<file path="src/rtl/ntt_pkg.sv">
// Shared definitions for the NTT sequencer: geometry, latencies, FSM states
// and the write-back delay-line entry.
package ntt_pkg;

   localparam int N       = 256;
   localparam int LOG_N   = 8;
   localparam int ADDR_W  = 8;
   localparam int RD_LAT  = 1;
   localparam int BFU_LAT = 4;

   // Derived constants
   localparam int HALF_N  = N / 2;
   localparam int IDX_W   = ADDR_W - 1;          // butterfly index within a layer
   localparam int LAYER_W = $clog2(LOG_N);       // layer counter width
   localparam int WB_DLY  = RD_LAT + BFU_LAT;    // read-to-write distance, cycles
   localparam int DRN_W   = $clog2(WB_DLY);      // drain counter width

   typedef enum logic [1:0] {
      IDLE,
      ISSUE,
      DRAIN,
      FINISH
   } ntt_state_e;

   typedef logic [ADDR_W-1:0] coef_addr_t;

   // One stage of the write-back delay line
   typedef struct packed {
      logic       en;
      coef_addr_t a;
      coef_addr_t b;
   } wb_t;

endpackage

</file>
<file path="src/rtl/ntt_addr_gen.sv">
// Butterfly address generator. Holds the layer and in-layer index counters
// and derives the pair addresses and twiddle index arithmetically from them.
// The counters always point at the next butterfly to be issued; after the
// final butterfly of the final layer they fall back to layer 0, index 0.
module ntt_addr_gen
   import ntt_pkg::*;
(
   input  logic       clk,
   input  logic       rst,
   input  logic       step,
   input  logic       intt,
   output coef_addr_t rd_a,
   output coef_addr_t rd_b,
   output coef_addr_t tw_addr,
   output logic       last_in_layer,
   output logic       last_layer
);

   logic [IDX_W-1:0]   idx_reg;
   logic [LAYER_W-1:0] layer_reg;

   logic [LAYER_W-1:0] lg;
   coef_addr_t         idx_ext;
   coef_addr_t         span;
   coef_addr_t         low;
   coef_addr_t         grp;
   coef_addr_t         a_val;

   assign last_in_layer = (idx_reg == IDX_W'(HALF_N - 1));
   assign last_layer    = (layer_reg == LAYER_W'(LOG_N - 1));

   // Advance one butterfly per step; end of layer is detected by index value
   always_ff @(posedge clk or posedge rst) begin
      if (rst) begin
         idx_reg   <= '0;
         layer_reg <= '0;
      end else if (step) begin
         if (last_in_layer) begin
            idx_reg   <= '0;
            layer_reg <= last_layer ? '0 : layer_reg + LAYER_W'(1);
         end else begin
            idx_reg   <= idx_reg + IDX_W'(1);
         end
      end
   end

   // Split the index into group and offset around the butterfly span:
   // forward spans shrink N/2..1, inverse spans grow 1..N/2
   always_comb begin
      lg      = intt ? layer_reg : LAYER_W'(LOG_N - 1) - layer_reg;
      idx_ext = coef_addr_t'(idx_reg);
      span    = coef_addr_t'(1) << lg;
      low     = idx_ext & (span - coef_addr_t'(1));
      grp     = idx_ext >> lg;
      a_val   = ((grp << lg) << 1) | low;
   end

   // Pair addresses and twiddle index; inverse counts down from N-1 and
   // relies on modulo-2^ADDR_W arithmetic when the start value is N-1
   always_comb begin
      rd_a = a_val;
      rd_b = a_val | span;
      if (intt) begin
         tw_addr = (((coef_addr_t'(HALF_N) >> lg) << 1) - coef_addr_t'(1)) - grp;
      end else begin
         tw_addr = (coef_addr_t'(HALF_N) >> lg) + grp;
      end
   end

endmodule

</file>
<file path="src/rtl/ntt_ctrl.sv">
// NTT/INTT sequencer for a single pipelined butterfly unit.
// Issues N/2 butterflies per layer, drains RD_LAT+BFU_LAT cycles between
// layers so every write lands before the next layer reads, and delays the
// read addresses to form the write-back addresses.
// Optional feature: define NTT_CTRL_PERF_EN to add the o_cycles busy counter.
module ntt_ctrl
   import ntt_pkg::*;
(
   input  logic              i_clk,
   input  logic              i_rst,
   input  logic              i_start,
   input  logic              i_intt,
   output logic              o_busy,
   output logic              o_done,
   output logic              o_rd_en,
   output logic [ADDR_W-1:0] o_rd_addr_a,
   output logic [ADDR_W-1:0] o_rd_addr_b,
   output logic [ADDR_W-1:0] o_tw_addr,
   output logic              o_bfu_intt,
   output logic              o_bfu_skip,
   output logic              o_wr_en,
   output logic [ADDR_W-1:0] o_wr_addr_a,
   output logic [ADDR_W-1:0] o_wr_addr_b
`ifdef NTT_CTRL_PERF_EN
   ,
   output logic [15:0]       o_cycles
`endif
);

   ntt_state_e       state_reg;
   ntt_state_e       state_next;
   logic [DRN_W-1:0] drain_cnt_reg;
   logic             end_layer_reg;   // butterfly on the outputs closes its layer
   logic             end_op_reg;      // ... and that layer is the last one
   logic             issue;           // a butterfly is launched at this edge
   logic             accept;          // i_start is taken at this edge
   logic             gen_intt;

   coef_addr_t       gen_a;
   coef_addr_t       gen_b;
   coef_addr_t       gen_tw;
   logic             gen_last_in_layer;
   logic             gen_last_layer;

   wb_t              wb_reg [WB_DLY];

   // The mode register only changes on acceptance, so the generator sees the
   // incoming request mode for the very first butterfly
   assign gen_intt   = accept ? i_intt : o_bfu_intt;
   assign o_bfu_skip = 1'b0;

   ntt_addr_gen u_addr_gen (
      .clk           (i_clk),
      .rst           (i_rst),
      .step          (issue),
      .intt          (gen_intt),
      .rd_a          (gen_a),
      .rd_b          (gen_b),
      .tw_addr       (gen_tw),
      .last_in_layer (gen_last_in_layer),
      .last_layer    (gen_last_layer)
   );

   // State register
   always_ff @(posedge i_clk or posedge i_rst) begin
      if (i_rst) begin
         state_reg <= IDLE;
      end else begin
         state_reg <= state_next;
      end
   end

   // Next-state logic and issue/accept strobes
   always_comb begin
      state_next = state_reg;
      issue      = 1'b0;
      accept     = 1'b0;
      case (state_reg)
         IDLE: begin
            if (i_start) begin
               accept     = 1'b1;
               issue      = 1'b1;
               state_next = ISSUE;
            end
         end
         ISSUE: begin
            if (end_layer_reg) begin
               state_next = DRAIN;
            end else begin
               issue = 1'b1;
            end
         end
         DRAIN: begin
            if (drain_cnt_reg == DRN_W'(WB_DLY - 1)) begin
               if (end_op_reg) begin
                  state_next = FINISH;
               end else begin
                  issue      = 1'b1;
                  state_next = ISSUE;
               end
            end
         end
         FINISH: begin
            state_next = IDLE;
         end
         default: begin
            state_next = IDLE;
         end
      endcase
   end

   // Drain length counter, parked at 0 outside DRAIN
   always_ff @(posedge i_clk or posedge i_rst) begin
      if (i_rst) begin
         drain_cnt_reg <= '0;
      end else if (state_reg != DRAIN) begin
         drain_cnt_reg <= '0;
      end else begin
         drain_cnt_reg <= drain_cnt_reg + DRN_W'(1);
      end
   end

   // Remember whether the butterfly just issued ends its layer / the operation
   always_ff @(posedge i_clk or posedge i_rst) begin
      if (i_rst) begin
         end_layer_reg <= 1'b0;
         end_op_reg    <= 1'b0;
      end else if (issue) begin
         end_layer_reg <= gen_last_in_layer;
         end_op_reg    <= gen_last_in_layer & gen_last_layer;
      end
   end

   // Registered read-side and status outputs
   always_ff @(posedge i_clk or posedge i_rst) begin
      if (i_rst) begin
         o_busy      <= 1'b0;
         o_done      <= 1'b0;
         o_rd_en     <= 1'b0;
         o_rd_addr_a <= '0;
         o_rd_addr_b <= '0;
         o_tw_addr   <= '0;
         o_bfu_intt  <= 1'b0;
      end else begin
         o_busy      <= (state_next == ISSUE) || (state_next == DRAIN);
         o_done      <= (state_next == FINISH);
         o_rd_en     <= issue;
         o_rd_addr_a <= issue ? gen_a  : '0;
         o_rd_addr_b <= issue ? gen_b  : '0;
         o_tw_addr   <= issue ? gen_tw : '0;
         if (accept) begin
            o_bfu_intt <= i_intt;
         end
      end
   end

   // Write-back delay line: read strobe and pair addresses shifted WB_DLY cycles
   for (genvar gi = 0; gi < WB_DLY; gi++) begin : g_wb
      if (gi == 0) begin : g_head
         // First stage captures the registered read request
         always_ff @(posedge i_clk or posedge i_rst) begin
            if (i_rst) begin
               wb_reg[gi] <= '0;
            end else begin
               wb_reg[gi] <= '{en: o_rd_en, a: o_rd_addr_a, b: o_rd_addr_b};
            end
         end
      end else begin : g_tail
         // Later stages shift the previous stage along
         always_ff @(posedge i_clk or posedge i_rst) begin
            if (i_rst) begin
               wb_reg[gi] <= '0;
            end else begin
               wb_reg[gi] <= wb_reg[gi-1];
            end
         end
      end
   end

   assign o_wr_en     = wb_reg[WB_DLY-1].en;
   assign o_wr_addr_a = wb_reg[WB_DLY-1].a;
   assign o_wr_addr_b = wb_reg[WB_DLY-1].b;

`ifdef NTT_CTRL_PERF_EN
   // Busy-cycle counter: cleared on acceptance, frozen once busy drops
   always_ff @(posedge i_clk or posedge i_rst) begin
      if (i_rst) begin
         o_cycles <= '0;
      end else if (accept) begin
         o_cycles <= '0;
      end else if (o_busy) begin
         o_cycles <= o_cycles + 16'd1;
      end
   end
`endif

endmodule

</file>
<file path="config.mk">
export PLATFORM = asap7
export DESIGN_NAME = ntt_ctrl
export DESIGN_NICKNAME = d
export VERILOG_FILES = /design/src/rtl/ntt_pkg.sv /design/src/rtl/ntt_addr_gen.sv /design/src/rtl/ntt_ctrl.sv
export SDC_FILE = /design/constraint.sdc
export NUM_CORES = 1
export LEC_CHECK = 0
export ABC_AREA = 1
export BUFFER_PORTS_ARGS = -buffer_cell BUFx2_ASAP7_75t_R
export CAP_MARGIN = 20
export CORE_UTILIZATION = 64
export CORNER = TC
export DETAILED_ROUTE_END_ITERATION = 10
export PLACE_DENSITY = 0.95
export SYNTH_ARGS = -nofsm -noshare
export SYNTH_HDL_FRONTEND = slang
export SYNTH_SLANG_ARGS = --single-unit
export TNS_END_PERCENT = 100
</file>
<file path="constraint.sdc">
# times in ps, capacitances in fF
create_clock -name i_clk -period 670 [get_ports i_clk]
set_clock_uncertainty 10 [all_clocks]
set_input_delay 67 -clock i_clk [delete_from_list [all_inputs] [get_ports i_clk]]
set_output_delay 67 -clock i_clk [all_outputs]
set_load 10 [all_outputs]
</file>
Word level (Yosys, flattened, before mapping). Cells that the tools add are included.

Bits in registers: 130. Input port bits: 4. Output and inout bits: 46. Word-level logic and storage cells: 77.

Add/sub/neg operators: 8. Equal/unequal tests: 10. Shift-type cells: 4. Multiplexer cells: 20. Bitwise logic cells: 4. Reduce and logical (&&, ||, !) cells: 3.

Operators with widths (count): $mux W8 (4); $or A8 B8 Y8 (2); $sub A8 B1 Y8 const B (2); $mux W3 (3); $add A8 B8 Y8 (1); $and A7 B8 Y8 (1); $eq A2 B2 Y1 const B (4); $mux W2 (4); $pmux W2 S4 (1); $shl A1 B3 Y8 const A (1); $shl A8 B3 Y7 (1); $shr A7 B3 Y8 (1); $shr A8 B3 Y8 const A (1); $sub A8 B8 Y8 (1); $add A7 B1 Y7 const B (1); $eq A7 B7 Y1 const B (1); $mux W7 (1); $add A3 B1 Y3 const B (2); $eq A3 B3 Y1 const B (2); $mux W1 (6); $eq A2 B1 Y1 const B (2); $pmux W1 S3 (1); $sub A3 B3 Y3 const A (1); $logic_not A2 Y1 (1); other kinds (4) (4).

Longest topological paths before layout. Gate-level depths: netlist of the first run.

Depth in word-level cells: 10. Depth in mapped cells: 11. Gate-level depth less buffers: 11.

By module. Synthesis of the first run repeated with hierarchy kept, for this count alone.

Cell total of the unflattened synthesis: 499. Area, all modules: 79.388 um^2.

Modules (own cells, without submodules): ntt_ctrl (instances 1, cells each 321, area an instance 58.684 um^2); ntt_addr_gen (instances 1, cells each 178, area an instance 20.704 um^2).

Least setup slack after synthesis of the first run. Ideal clock, no wire load.

Path type: register to register. Start point: register o_bfu_intt. End point: register o_rd_addr_b[3]. Data arrival time: 376.8 ps. Path slack: 258.9 ps. Stages on the path, launching flop included: 12. Path buffers: 0. Cell sequence: DFFASRHQNx1 > INVx1 > AOI21x1 > OAI21x1 > NAND2x2 > NOR2x2 > OAI21x1 > NAND2x1 > OAI21x1 > NAND3x1 > AOI21x1 > OAI21x1.

Word-level cells in the longest chain between the ends: 8. Elaborated cells between the ends (all ways): 10.

Ends and longest elaborated chain: start, declared (line ntt_ctrl.sv:19) `output logic o_bfu_intt,`; start signal, assigned (line ntt_ctrl.sv:152) `o_bfu_intt <= i_intt;`; $mux W1 (*); $mux W3 (*) (line ntt_addr_gen.sv:50) `lg = intt ? layer_reg : LAYER_W'(LOG_N - 1) - layer_reg;`; $shl A1 B3 Y8 (line ntt_addr_gen.sv:52) `span = coef_addr_t'(1) << lg;`; $sub A8 B1 Y8 (line ntt_addr_gen.sv:53) `low = idx_ext & (span - coef_addr_t'(1));`; $and A7 B8 Y8 (line ntt_addr_gen.sv:53); $or A8 B8 Y8 (line ntt_addr_gen.sv:55) `a_val = ((grp << lg) << 1) | low;`; $or A8 B8 Y8 (*) (line ntt_addr_gen.sv:62) `rd_b = a_val | span;`; $mux W8 (*) (line ntt_ctrl.sv:149) `o_rd_addr_b <= issue ? gen_b : '0;`; end signal, assigned (line ntt_ctrl.sv:149); end, declared (line ntt_ctrl.sv:17) `output logic [ADDR_W-1:0] o_rd_addr_b,`.

Mark *: on every way between the ends. The rest lies on a longest branch, timed or not. A chain may end at the register's enable or synchronous reset.

Final worst setup path of the first run.
Start point: register state_reg[0]. End point: register o_rd_addr_b[7].

Word-level cells in the longest chain between the ends: 10. Elaborated cells between the ends (all ways): 15.

Ends and longest elaborated chain: start, declared (line ntt_ctrl.sv:30) `ntt_state_e state_reg;`; start signal, assigned (line ntt_ctrl.sv:69) `state_reg <= state_next;`; $logic_not A2 Y1 (line ntt_ctrl.sv:78) `case (state_reg)`; $mux W1 (line ntt_ctrl.sv:78); $mux W1; $mux W3 (line ntt_addr_gen.sv:50); $shl A1 B3 Y8 (line ntt_addr_gen.sv:52); $sub A8 B1 Y8 (line ntt_addr_gen.sv:53); $and A7 B8 Y8 (line ntt_addr_gen.sv:53); $or A8 B8 Y8 (line ntt_addr_gen.sv:55); $or A8 B8 Y8 (line ntt_addr_gen.sv:62); $mux W8 (*) (line ntt_ctrl.sv:149).

Marked as above.

==> results of run 1 <==
metrics by stage:
stage	setup slack, ps	area (sq um)	hold WS, ps	utilization [%]	total power, W
after floorplan	243	83.8	36.6	-	0.000182
after global placement	213	88.0	36.7	74.0	0.000182
after detailed placement	196	88.0	36.9	74.0	0.000182
after CTS	198	93.6	10.9	78.7	0.000411
after global routing	173	93.6	5.35	78.7	0.000420
final	191	93.6	6.25	78.7	0.000411
metal layers:
metal	routed length, um	vias to the layer above	GRT usage [%]	share of wire [%]
M1	-	1641	-	-
M2	366	2558	18.0	30
M3	732	258	22.4	59
M4	101	47	2.98	8.2
M5	31	0	2.78	2.5
M6	0	0	0	0
M7	0	-	0	0
path summary, 6_finish.rpt:
path,slack (ps),end,from
max in group asynchronous,465,o_tw_addr[7],i_rst
worst min register to register,31,wb_reg[47],wb_reg[64]
worst min-delay path,6,o_wr_addr_b[3],i_rst
worst max register to register,191,o_rd_addr_b[7],state_reg[0]
min in group i_clk,31,wb_reg[47],wb_reg[64]
worst max-delay path,191,o_rd_addr_b[7],state_reg[0]
power by group:
part / total, W / internal (W) / leakage (nW) / switching [W]
clock network: 0.000232 / 0.000131 / 7.27 / 0.000101
logic: 0.0000116 / 0.000000582 / 39.8 / 0.0000110
registers: 0.000168 / 0.000167 / 23.4 / 0
kinds of logic (layout without fill, tap and decap cells):
kind of cell | after synthesis | after routing
buffers and inverters | 163 | 221
AND/OR/NAND/NOR | 98 | 98
XOR/XNOR | 10 | 10
other | 2 | 131
AO/OA/AOI/OAI | 83 | 83
flip-flops | 130 | 130
cell usage in the layout, fill, tap and decap left out, types with 2 or more instances in the layout:
cell type	Yosys	routed
INVx5	0	4
AO22x1	2	2
OA21x2	4	4
BUFx10	0	17
INVx4	0	5
NAND2x1	23	23
NOR3x2	2	2
INVx2	2	2
NAND2x2	5	5
NOR2x1	24	24
AND2x2	14	14
TIEHIx1	1	130
CKINVDCx6p67	0	2
INVx3	0	2
INVx1	138	137
BUFx2	22	48
NOR2x2	4	4
AND3x1	11	11
BUFx8	0	2
AO21x1	11	11
XOR2x2	9	9
OR3x1	7	7
DFFASRHQNx1	130	130
OAI21x1	32	32
AOI21x1	29	29
NAND3x1	2	2
cell type report:
cell class	count	share of cell area [%]
clock buffers	20	4.19
clock inverters	12	1.73
inverters	140	6.61
multi-input cells	191	22.4
flip-flops and latches	130	52.7
well taps	80	2.49
tie cells	131	6.12
repair buffers	49	3.83
==> flow_metrics.tcl, run 1 <==
set metrics [dict create \
    gp_congestion 0.549 \
    fin_tns_setup_ps 0 \
    slew_headroom_pct 30.8 \
    worstSetupEndpointType "register" \
    cts_buffers 17 \
    fin_cells 753 \
    synth_commonest_cells "INVx1, DFFASRHQNx1, OAI21x1" \
    grt_pass1_vias 4351 \
    ys_warn_count 1 \
    rr_worst_depth 8 \
    synth-xor-area-share_pct 2.05 \
    clk_path_buf_depth 2 \
    path_cells "INVx2 -> NOR2x1 -> AO21x1 -> NOR2x1 -> INVx1 -> AO21x1 -> AO21x2 -> OAI21x1" \
    grt_pass1_wl_mm 2.01 \
    wl_per_cell_um 1.63 \
    cp_top_family "buffers and inverters" \
    crit_required_ps 722 \
    async_flop_share_pct 100 \
    syn_area_sq_um 78.1 \
    path_clk_slew_ps 15 \
    crit_type "reg2reg" \
    crit_cells 8 \
    largest_reg_flops 68 \
    synth_comb_area_leader "simple AND/OR/NAND/NOR gates" \
    ys_types 34 \
    maxCapViolations 0 \
    grt_usage_pct 9.49 \
    synth_ff_type "DFFASRHQNx1" \
    cts-hold-fix-buffers 0 \
    core-area_sq_um 119 \
    final_antenna_net_count 0 \
    cp_slowest_stage_delay_ps 105 \
    route.detailed.drc 0 \
    multi_input_area_sq_um 20.9 \
    yosysSeqAreaShare_pct 63.1 \
    netlist_instances 486 \
    vias 4504 \
    status "complete, no violations" \
    synth_fa_ha_area_share_pct 0 \
    initial_utilization_pct 65.7 \
    ir_drop_mv 3.99 \
    syn_area_per_cell_sq_um 0.161 \
    period_share_pct 71.4 \
    cts_root_buf "BUFx4" \
    path_buf_inv 2 \
    dieArea_sq_um 170 \
    arrival_ps 530 \
    ys_ff_latch 130 \
    path_max_fanout 16 \
    nFillCells 481 \
    grt_overflow 0 \
    drv_slew 0 \
    final_nets 664 \
    postCtsSetupBuffers 0 \
    synth_compound_area_share_pct 12.1 \
    clk_latency_ps 84 \
    ctsHtreeMaxLevel 4 \
    die_x_um 13.1 \
    slowest_stage "INVx1" \
    hold_viol_final 0 \
    start_kind "register" \
    yosysMostFrequentCell "INVx1" \
    final.min_clock_period_ps 479 \
    vias_per_cell 5.98 \
    port_buffers 48 \
    post-synth-top-area-cell "DFFASRHQNx1" \
    min-delay-path-class "in2async" \
    tritoncts "done" \
    cts.sinks 130 \
    drive_gt1_share_pct 18.7 \
    rsz0062_at_grt "no" \
    place_inst 721 \
    drtIter0Drc 121 \
    routed_wl_mm 1.23 \
    fmax_mhz 2090 \
    placementRows 40 \
    synth-simple-area-share_pct 12.6 \
    firstDrtPassIters 3 \
    seqCellArea_sq_um 49.3 \
    diodes 0 \
    tightest_slew_ps 222 \
    die_height_um 13.1 \
    io_pins 50 \
    setup_viol 0 \
    powerDensity_mw_per_mm2 4390 \
    flow.area_growth_from_synthesis_pct 19.8 \
    ys_top_cells_by_area "DFFASRHQNx1, INVx1, OAI21x1" \
    grt_max_degree 72 \
    dp_hpwl_um 870 \
    p_leak_nw 70.5 \
    cts_resized 0 \
    synth_top_area_share_pct 63.1 \
]
(Power assumes the default switching activity.)
==> run 2: changes to the inputs <==
--- a/config.mk
+++ b/config.mk
@@ -5,13 +5,13 @@
 export SDC_FILE = /design/constraint.sdc
 export NUM_CORES = 1
 export LEC_CHECK = 0
-export ABC_AREA = 1
+export ABC_AREA = 0
 export BUFFER_PORTS_ARGS = -buffer_cell BUFx2_ASAP7_75t_R
 export CAP_MARGIN = 20
-export CORE_UTILIZATION = 64
+export CORE_UTILIZATION = 54
 export CORNER = TC
 export DETAILED_ROUTE_END_ITERATION = 10
-export PLACE_DENSITY = 0.95
+export PLACE_DENSITY = 0.9
 export SYNTH_ARGS = -nofsm -noshare
 export SYNTH_HDL_FRONTEND = slang
 export SYNTH_SLANG_ARGS = --single-unit
==> constraint.sdc (replaced) <==
# times in ps, capacitances in fF
create_clock -name i_clk -period 390 [get_ports i_clk]
set_clock_uncertainty 10 [all_clocks]
set_input_delay 39 -clock i_clk [delete_from_list [all_inputs] [get_ports i_clk]]
set_output_delay 39 -clock i_clk [all_outputs]
set_load 10 [all_outputs]
==> flow_metrics.tcl, run 2 <==
set metrics [dict create \
    drive_gt1_share_pct 26.4 \
    yosysSeqAreaShare_pct 62.1 \
    vias_per_cell 6.19 \
    use_m4_pct 3.70 \
    placementRows 44 \
    port_buffers 48 \
    post-route-util_pct 67.1 \
    ys_ff_latch 130 \
    crit_required_ps 443 \
    dp_hpwl_um 958 \
    tightest_slew_ps 171 \
    drv_slew 0 \
    maxCapViolations 0 \
    largest_reg_flops 68 \
    ir_drop_mv 6.31 \
    async_flop_share_pct 100 \
    clk_path_buf_depth 2 \
    worstSetupStartpoint "state_reg[1]" \
    diodes 0 \
    setup_slack_ps 7.52 \
    grt_overflow 0 \
    cts_buffers 17 \
    grt_pass1_wl_mm 2.14 \
    p_leak_nw 59.1 \
    path_clk_slew_ps 16 \
    synth-simple-area-share_pct 11.6 \
    synth_fa_ha_area_share_pct 0 \
    grtUsagem2_pct 15.1 \
    rrSetupSlack_ps 8 \
    initial_utilization_pct 55.2 \
    synth_comb_area_leader "compound AO/OA/AOI/OAI gates" \
    grt_pass1_vias 4548 \
    yosysMostFrequentCell "DFFASRHQNx1" \
    busiest_layer "M3" \
    synth_commonest_cells "DFFASRHQNx1, INVx1, BUFx2" \
    fmax_mhz 2610 \
    hold_viol_final 0 \
    vias 4809 \
    cts.sinks 130 \
    routed_wl_mm 1.34 \
    period_share_pct 98.1 \
    slew_headroom_pct 46.6 \
    ys_types 44 \
    synth_ff_type "DFFASRHQNx1" \
    final_nets 680 \
    drtIter0Drc 101 \
    core-area_sq_um 144 \
    synth_compound_area_share_pct 12.5 \
    clk_latency_ps 86 \
    ctsHtreeMaxLevel 4 \
    grt_max_degree 58 \
    io_pins 50 \
    synth_top_area_share_pct 62.1 \
    synth-xor-area-share_pct 2.92 \
    path_max_fanout 5 \
    flow.area_growth_from_synthesis_pct 21.4 \
    final_antenna_net_count 0 \
    rr_startpoint "state_reg[1]" \
    rr_worst_depth 8 \
    grt_usage_pct 8.67 \
    dieArea_sq_um 199 \
    firstDrtPassIters 4 \
    arrival_ps 435 \
    die_x_um 14.1 \
    post-synth-top-area-cell "DFFASRHQNx1" \
    multi_input_area_sq_um 21.5 \
    crit_type "reg2reg" \
    powerDensity_mw_per_mm2 24300 \
    netlist_instances 483 \
    status "complete, no violations" \
    min-delay-path-class "in2async" \
    gp_congestion 0.598 \
    tritoncts "done" \
    r2r-end "o_rd_addr_b[7]" \
    syn_area_per_cell_sq_um 0.164 \
    wl_per_cell_um 1.72 \
    grtUsagem3_pct 20.7 \
    ys_warn_count 1 \
    ys_top_cells_by_area "DFFASRHQNx1, INVx1, AND3x1" \
    nFillCells 627 \
    setup_viol 0 \
    route.detailed.drc 0 \
    final_cell_mix "DFFASRHQNx1, TIEHIx1, INVx1, BUFx2, BUFx3" \
    seqCellArea_sq_um 49.3 \
    syn_area_sq_um 79.4 \
    cts_root_buf "BUFx4" \
    final.min_clock_period_ps 382 \
    worstSetupEndpointType "register" \
    die_height_um 14.1 \
    start_kind "register" \
    dp_slack_ps 4.85 \
]
run 2: stage by stage:
stage          TNS (ps)  cell area, sq um  power (W)  cells  hold WS, ps
2_1_floorplan         0              85.0    0.00177    612         36.6
3_3_place_gp          0              90.5    0.00190    738         36.6
3_5_place_dp          0              90.5    0.00193    738         37.0
4_1_cts               0              96.0    0.00233    773         15.2
5_1_grt           -2.10              96.4    0.00241    777         12.2
6_report              0              96.4    0.00234    777         10.6
run 2: how the worst max path moves through the flow:
stage,cells past startpoint,end
6_report,8,o_rd_addr_b[7]
5_1_grt,8,o_rd_addr_b[7]
4_1_cts,9,o_rd_addr_b[7]
3_5_place_dp,9,o_rd_addr_b[7]
3_3_place_gp,9,o_rd_addr_b[7]
2_1_floorplan,9,o_rd_addr_b[3]
run 2: kinds of logic (layout without fill, tap and decap cells):
logic type	Yosys count	after routing
XOR/XNOR	14	14
other	2	131
flip-flops	130	130
buffers and inverters	163	240
AND/OR/NAND/NOR	97	97
AO/OA/AOI/OAI	77	77
run 2: cell type report:
| class | count | share of cell area [%] |
|---|---|---|
| repair buffers | 78 | 6.48 |
| clock inverters | 9 | 1.10 |
| flip-flops and latches | 130 | 51.1 |
| inverters | 130 | 6.01 |
| clock buffers | 23 | 4.33 |
| well taps | 88 | 2.66 |
| multi-input cells | 188 | 22.3 |
| tie cells | 131 | 5.95 |
run 2: worst max-delay path, cell delays in order (launching register included):
cell and delay (ps):
DFFASRHQNx1 66, BUFx6f 26, AND3x1 37, OR3x1 41
AO31x2 32, AND4x1 40, NOR3x1 26, AOI211x1 42
OA31x2 40
run 2: where the power goes:
part / leakage [nW] / switching (W) / total (W) / internal, W
clock network: 7.13 / 0.000165 / 0.000394 / 0.000229
logic: 29.4 / 0.000744 / 0.00123 / 0.000484
registers: 22.5 / 0.0000706 / 0.000724 / 0.000653
total: 59.1 / 0.000979 / 0.00234 / 0.00137
run 2: what timing repair did:
action	CTS	global route
setup buffers	1	4
resized for setup	0	2
pin swaps	0	5
cloned	0	0
setup endpoints to repair	4	4
endpoints found under the hold margin	55	0
hold buffers	2	0
run 2: layer usage:
layer / vias to the layer above / wire length (um) / part of all wire, %
M1: 1743 / - / -
M2: 2676 / 356 / 27
M3: 332 / 796 / 60
M4: 58 / 143 / 11
M5: 0 / 39 / 2.9
M6: 0 / 0 / 0
M7: - / 0 / 0
==> run 3: changes to the inputs <==
--- a/config.mk
+++ b/config.mk
@@ -8,6 +8,7 @@
 export ABC_AREA = 0
 export BUFFER_PORTS_ARGS = -buffer_cell BUFx2_ASAP7_75t_R
 export CAP_MARGIN = 20
+export CORE_ASPECT_RATIO = 0.7
 export CORE_UTILIZATION = 54
 export CORNER = TC
 export DETAILED_ROUTE_END_ITERATION = 10
==> flow_metrics.tcl, run 3 (same netlist as run 2, synthesis figures left out) <==
set metrics [dict create \
    path_clk_slew_ps 17 \
    cts.sinks 130 \
    grt_max_degree 65 \
    cts_buffers 17 \
    path_buf_inv 1 \
    final_cell_mix "DFFASRHQNx1, TIEHIx1, INVx1, BUFx2, BUFx3" \
    dp_slack_ps 6.42 \
    rsz0062_at_grt "yes" \
    dieArea_sq_um 200 \
    fmax_mhz 2580 \
    min-delay-path-class "in2async" \
    drtIter0Drc 116 \
    clk_path_buf_depth 2 \
    vias_per_cell 6.28 \
    flow.area_growth_from_synthesis_pct 21.7 \
    path_max_fanout 6 \
    period_share_pct 99.3 \
    io_pins 50 \
    placementRows 37 \
    finalPower_w 0.00233 \
    tritoncts "done" \
    gp_congestion 0.637 \
    grt_pass1_wl_mm 2.11 \
    die_x_um 16.5 \
    drive_gt1_share_pct 26.2 \
    final.min_clock_period_ps 387 \
    cts_root_buf "BUFx4" \
    wl_per_cell_um 1.69 \
    crit_required_ps 454 \
    arrival_ps 451 \
    grt_overflow 0 \
    route.detailed.drc 0 \
    final_area_sq_um 96.6 \
    largest_reg_flops 68 \
    firstDrtPassIters 4 \
    clk_latency_ps 85 \
    cp_slowest_stage_delay_ps 79 \
    nFillCells 630 \
    p_leak_nw 58.8 \
    slew_headroom_pct 28.0 \
    maxCapViolations 0 \
    tightest_slew_ps 230 \
    powerDensity_mw_per_mm2 24200 \
    crit_type "reg2reg" \
    initial_utilization_pct 55.1 \
    routed_wl_mm 1.29 \
    start_kind "register" \
    worstSetupEndpointType "register" \
    vias 4769 \
    drv_slew 0 \
    final_nets 677 \
    fin_tns_setup_ps 0 \
    status "complete, no violations" \
    dp_hpwl_um 931 \
    cp_top_family "compound AO/OA/AOI/OAI gates" \
    final_antenna_net_count 0 \
    grt_usage_pct 8.25 \
    grt_pass1_vias 4467 \
    post-route-util_pct 67.1 \
    ctsHtreeMaxLevel 4 \
    placed_area_sq_um 89.9 \
    diodes 0 \
    core-area_sq_um 144 \
    hold_viol_final 0 \
    port_buffers 48 \
    ir_drop_mv 7.25 \
    slowest_stage "DFFASRHQNx1" \
    die_height_um 12.1 \
    setup_viol 0 \
    path_cells "AND4x1 -> AOI21x1 -> INVx4 -> XNOR2x2 -> AND2x2 -> AO221x1 -> OA221x2 -> OA31x2" \
    setup_slack_ps 2.86 \
]
-- run 3: changes by cell type in the layout (fill, tap and decap cells not counted), moves of 2 or more --
cell | previous run | this run
BUFx2 | 53 | 50
BUFx3 | 25 | 22
CKINVDCx5p33 | 1 | 4
INVx4 | 3 | 1
INVx6 | 1 | 3
-- run 3: final cells by class --
| cell class | count | area [sq um] | area share, % |
|---|---|---|---|
| clock buffers | 18 | 3.54 | 3.67 |
| multi-input cells | 188 | 21.5 | 22.3 |
| inverters | 130 | 5.80 | 6.01 |
| clock inverters | 14 | 2.51 | 2.60 |
| tie cells | 131 | 5.73 | 5.93 |
| repair buffers | 75 | 6.04 | 6.25 |
| flip-flops and latches | 130 | 49.3 | 51.0 |
| well taps | 74 | 2.16 | 2.23 |
-- run 3: worst paths after layout --
path	end	depth (start not counted)	from	slack (ps)
max	o_rd_addr_a[7]	8	state_reg[0]	3
min	o_wr_addr_b[5]	4	i_rst	6
max reg2reg	o_rd_addr_a[7]	8	state_reg[0]	3
min reg2reg	wb_reg[49]	1	wb_reg[66]	31
max in group asynchronous	wb_reg[53]	5	i_rst	233
min in group i_clk	o_bfu_intt	5	i_intt	25
-- run 3: per-layer routing --
metal	wire length, um	global-route usage (%)
M2	381	17.5
M3	704	17.7
M4	172	3.17
M5	29	2.05
M6	0	0.158
M7	0	0
-- run 3: per-stage QoR --
stage / std cells / hold slack, ps
2_1_floorplan: 612 / 36.6
3_3_place_gp: 722 / 36.7
5_1_grt: 760 / 10.9
6_report: 760 / 6.31
4_1_cts: 756 / 1.73
3_5_place_dp: 722 / 36.9
-- run 3: power by group --
part           switching [W]  internal, W  leakage, nW  total [W]
Combinational       0.000735     0.000480         29.2    0.00122
Clock               0.000184     0.000210         7.09   0.000395
Sequential         0.0000705     0.000653         22.5   0.000723
-- run 3: repair_timing --
item / CTS / global route
pin swaps: 0 / 5
endpoints found under the setup margin: 5 / 7
setup buffers: 1 / 3
resized for setup: 0 / 3
hold buffers: 1 / 1
hold endpoints to repair: 62 / 10
-- run 3: worst register-to-register path, stage by stage, from the launching register on --
cell	delay, ps
DFFASRHQNx1	79
AND4x1	42
AOI21x1	24
INVx4	22
XNOR2x2	48
AND2x2	32
AO221x1	43
OA221x2	50
OA31x2	27
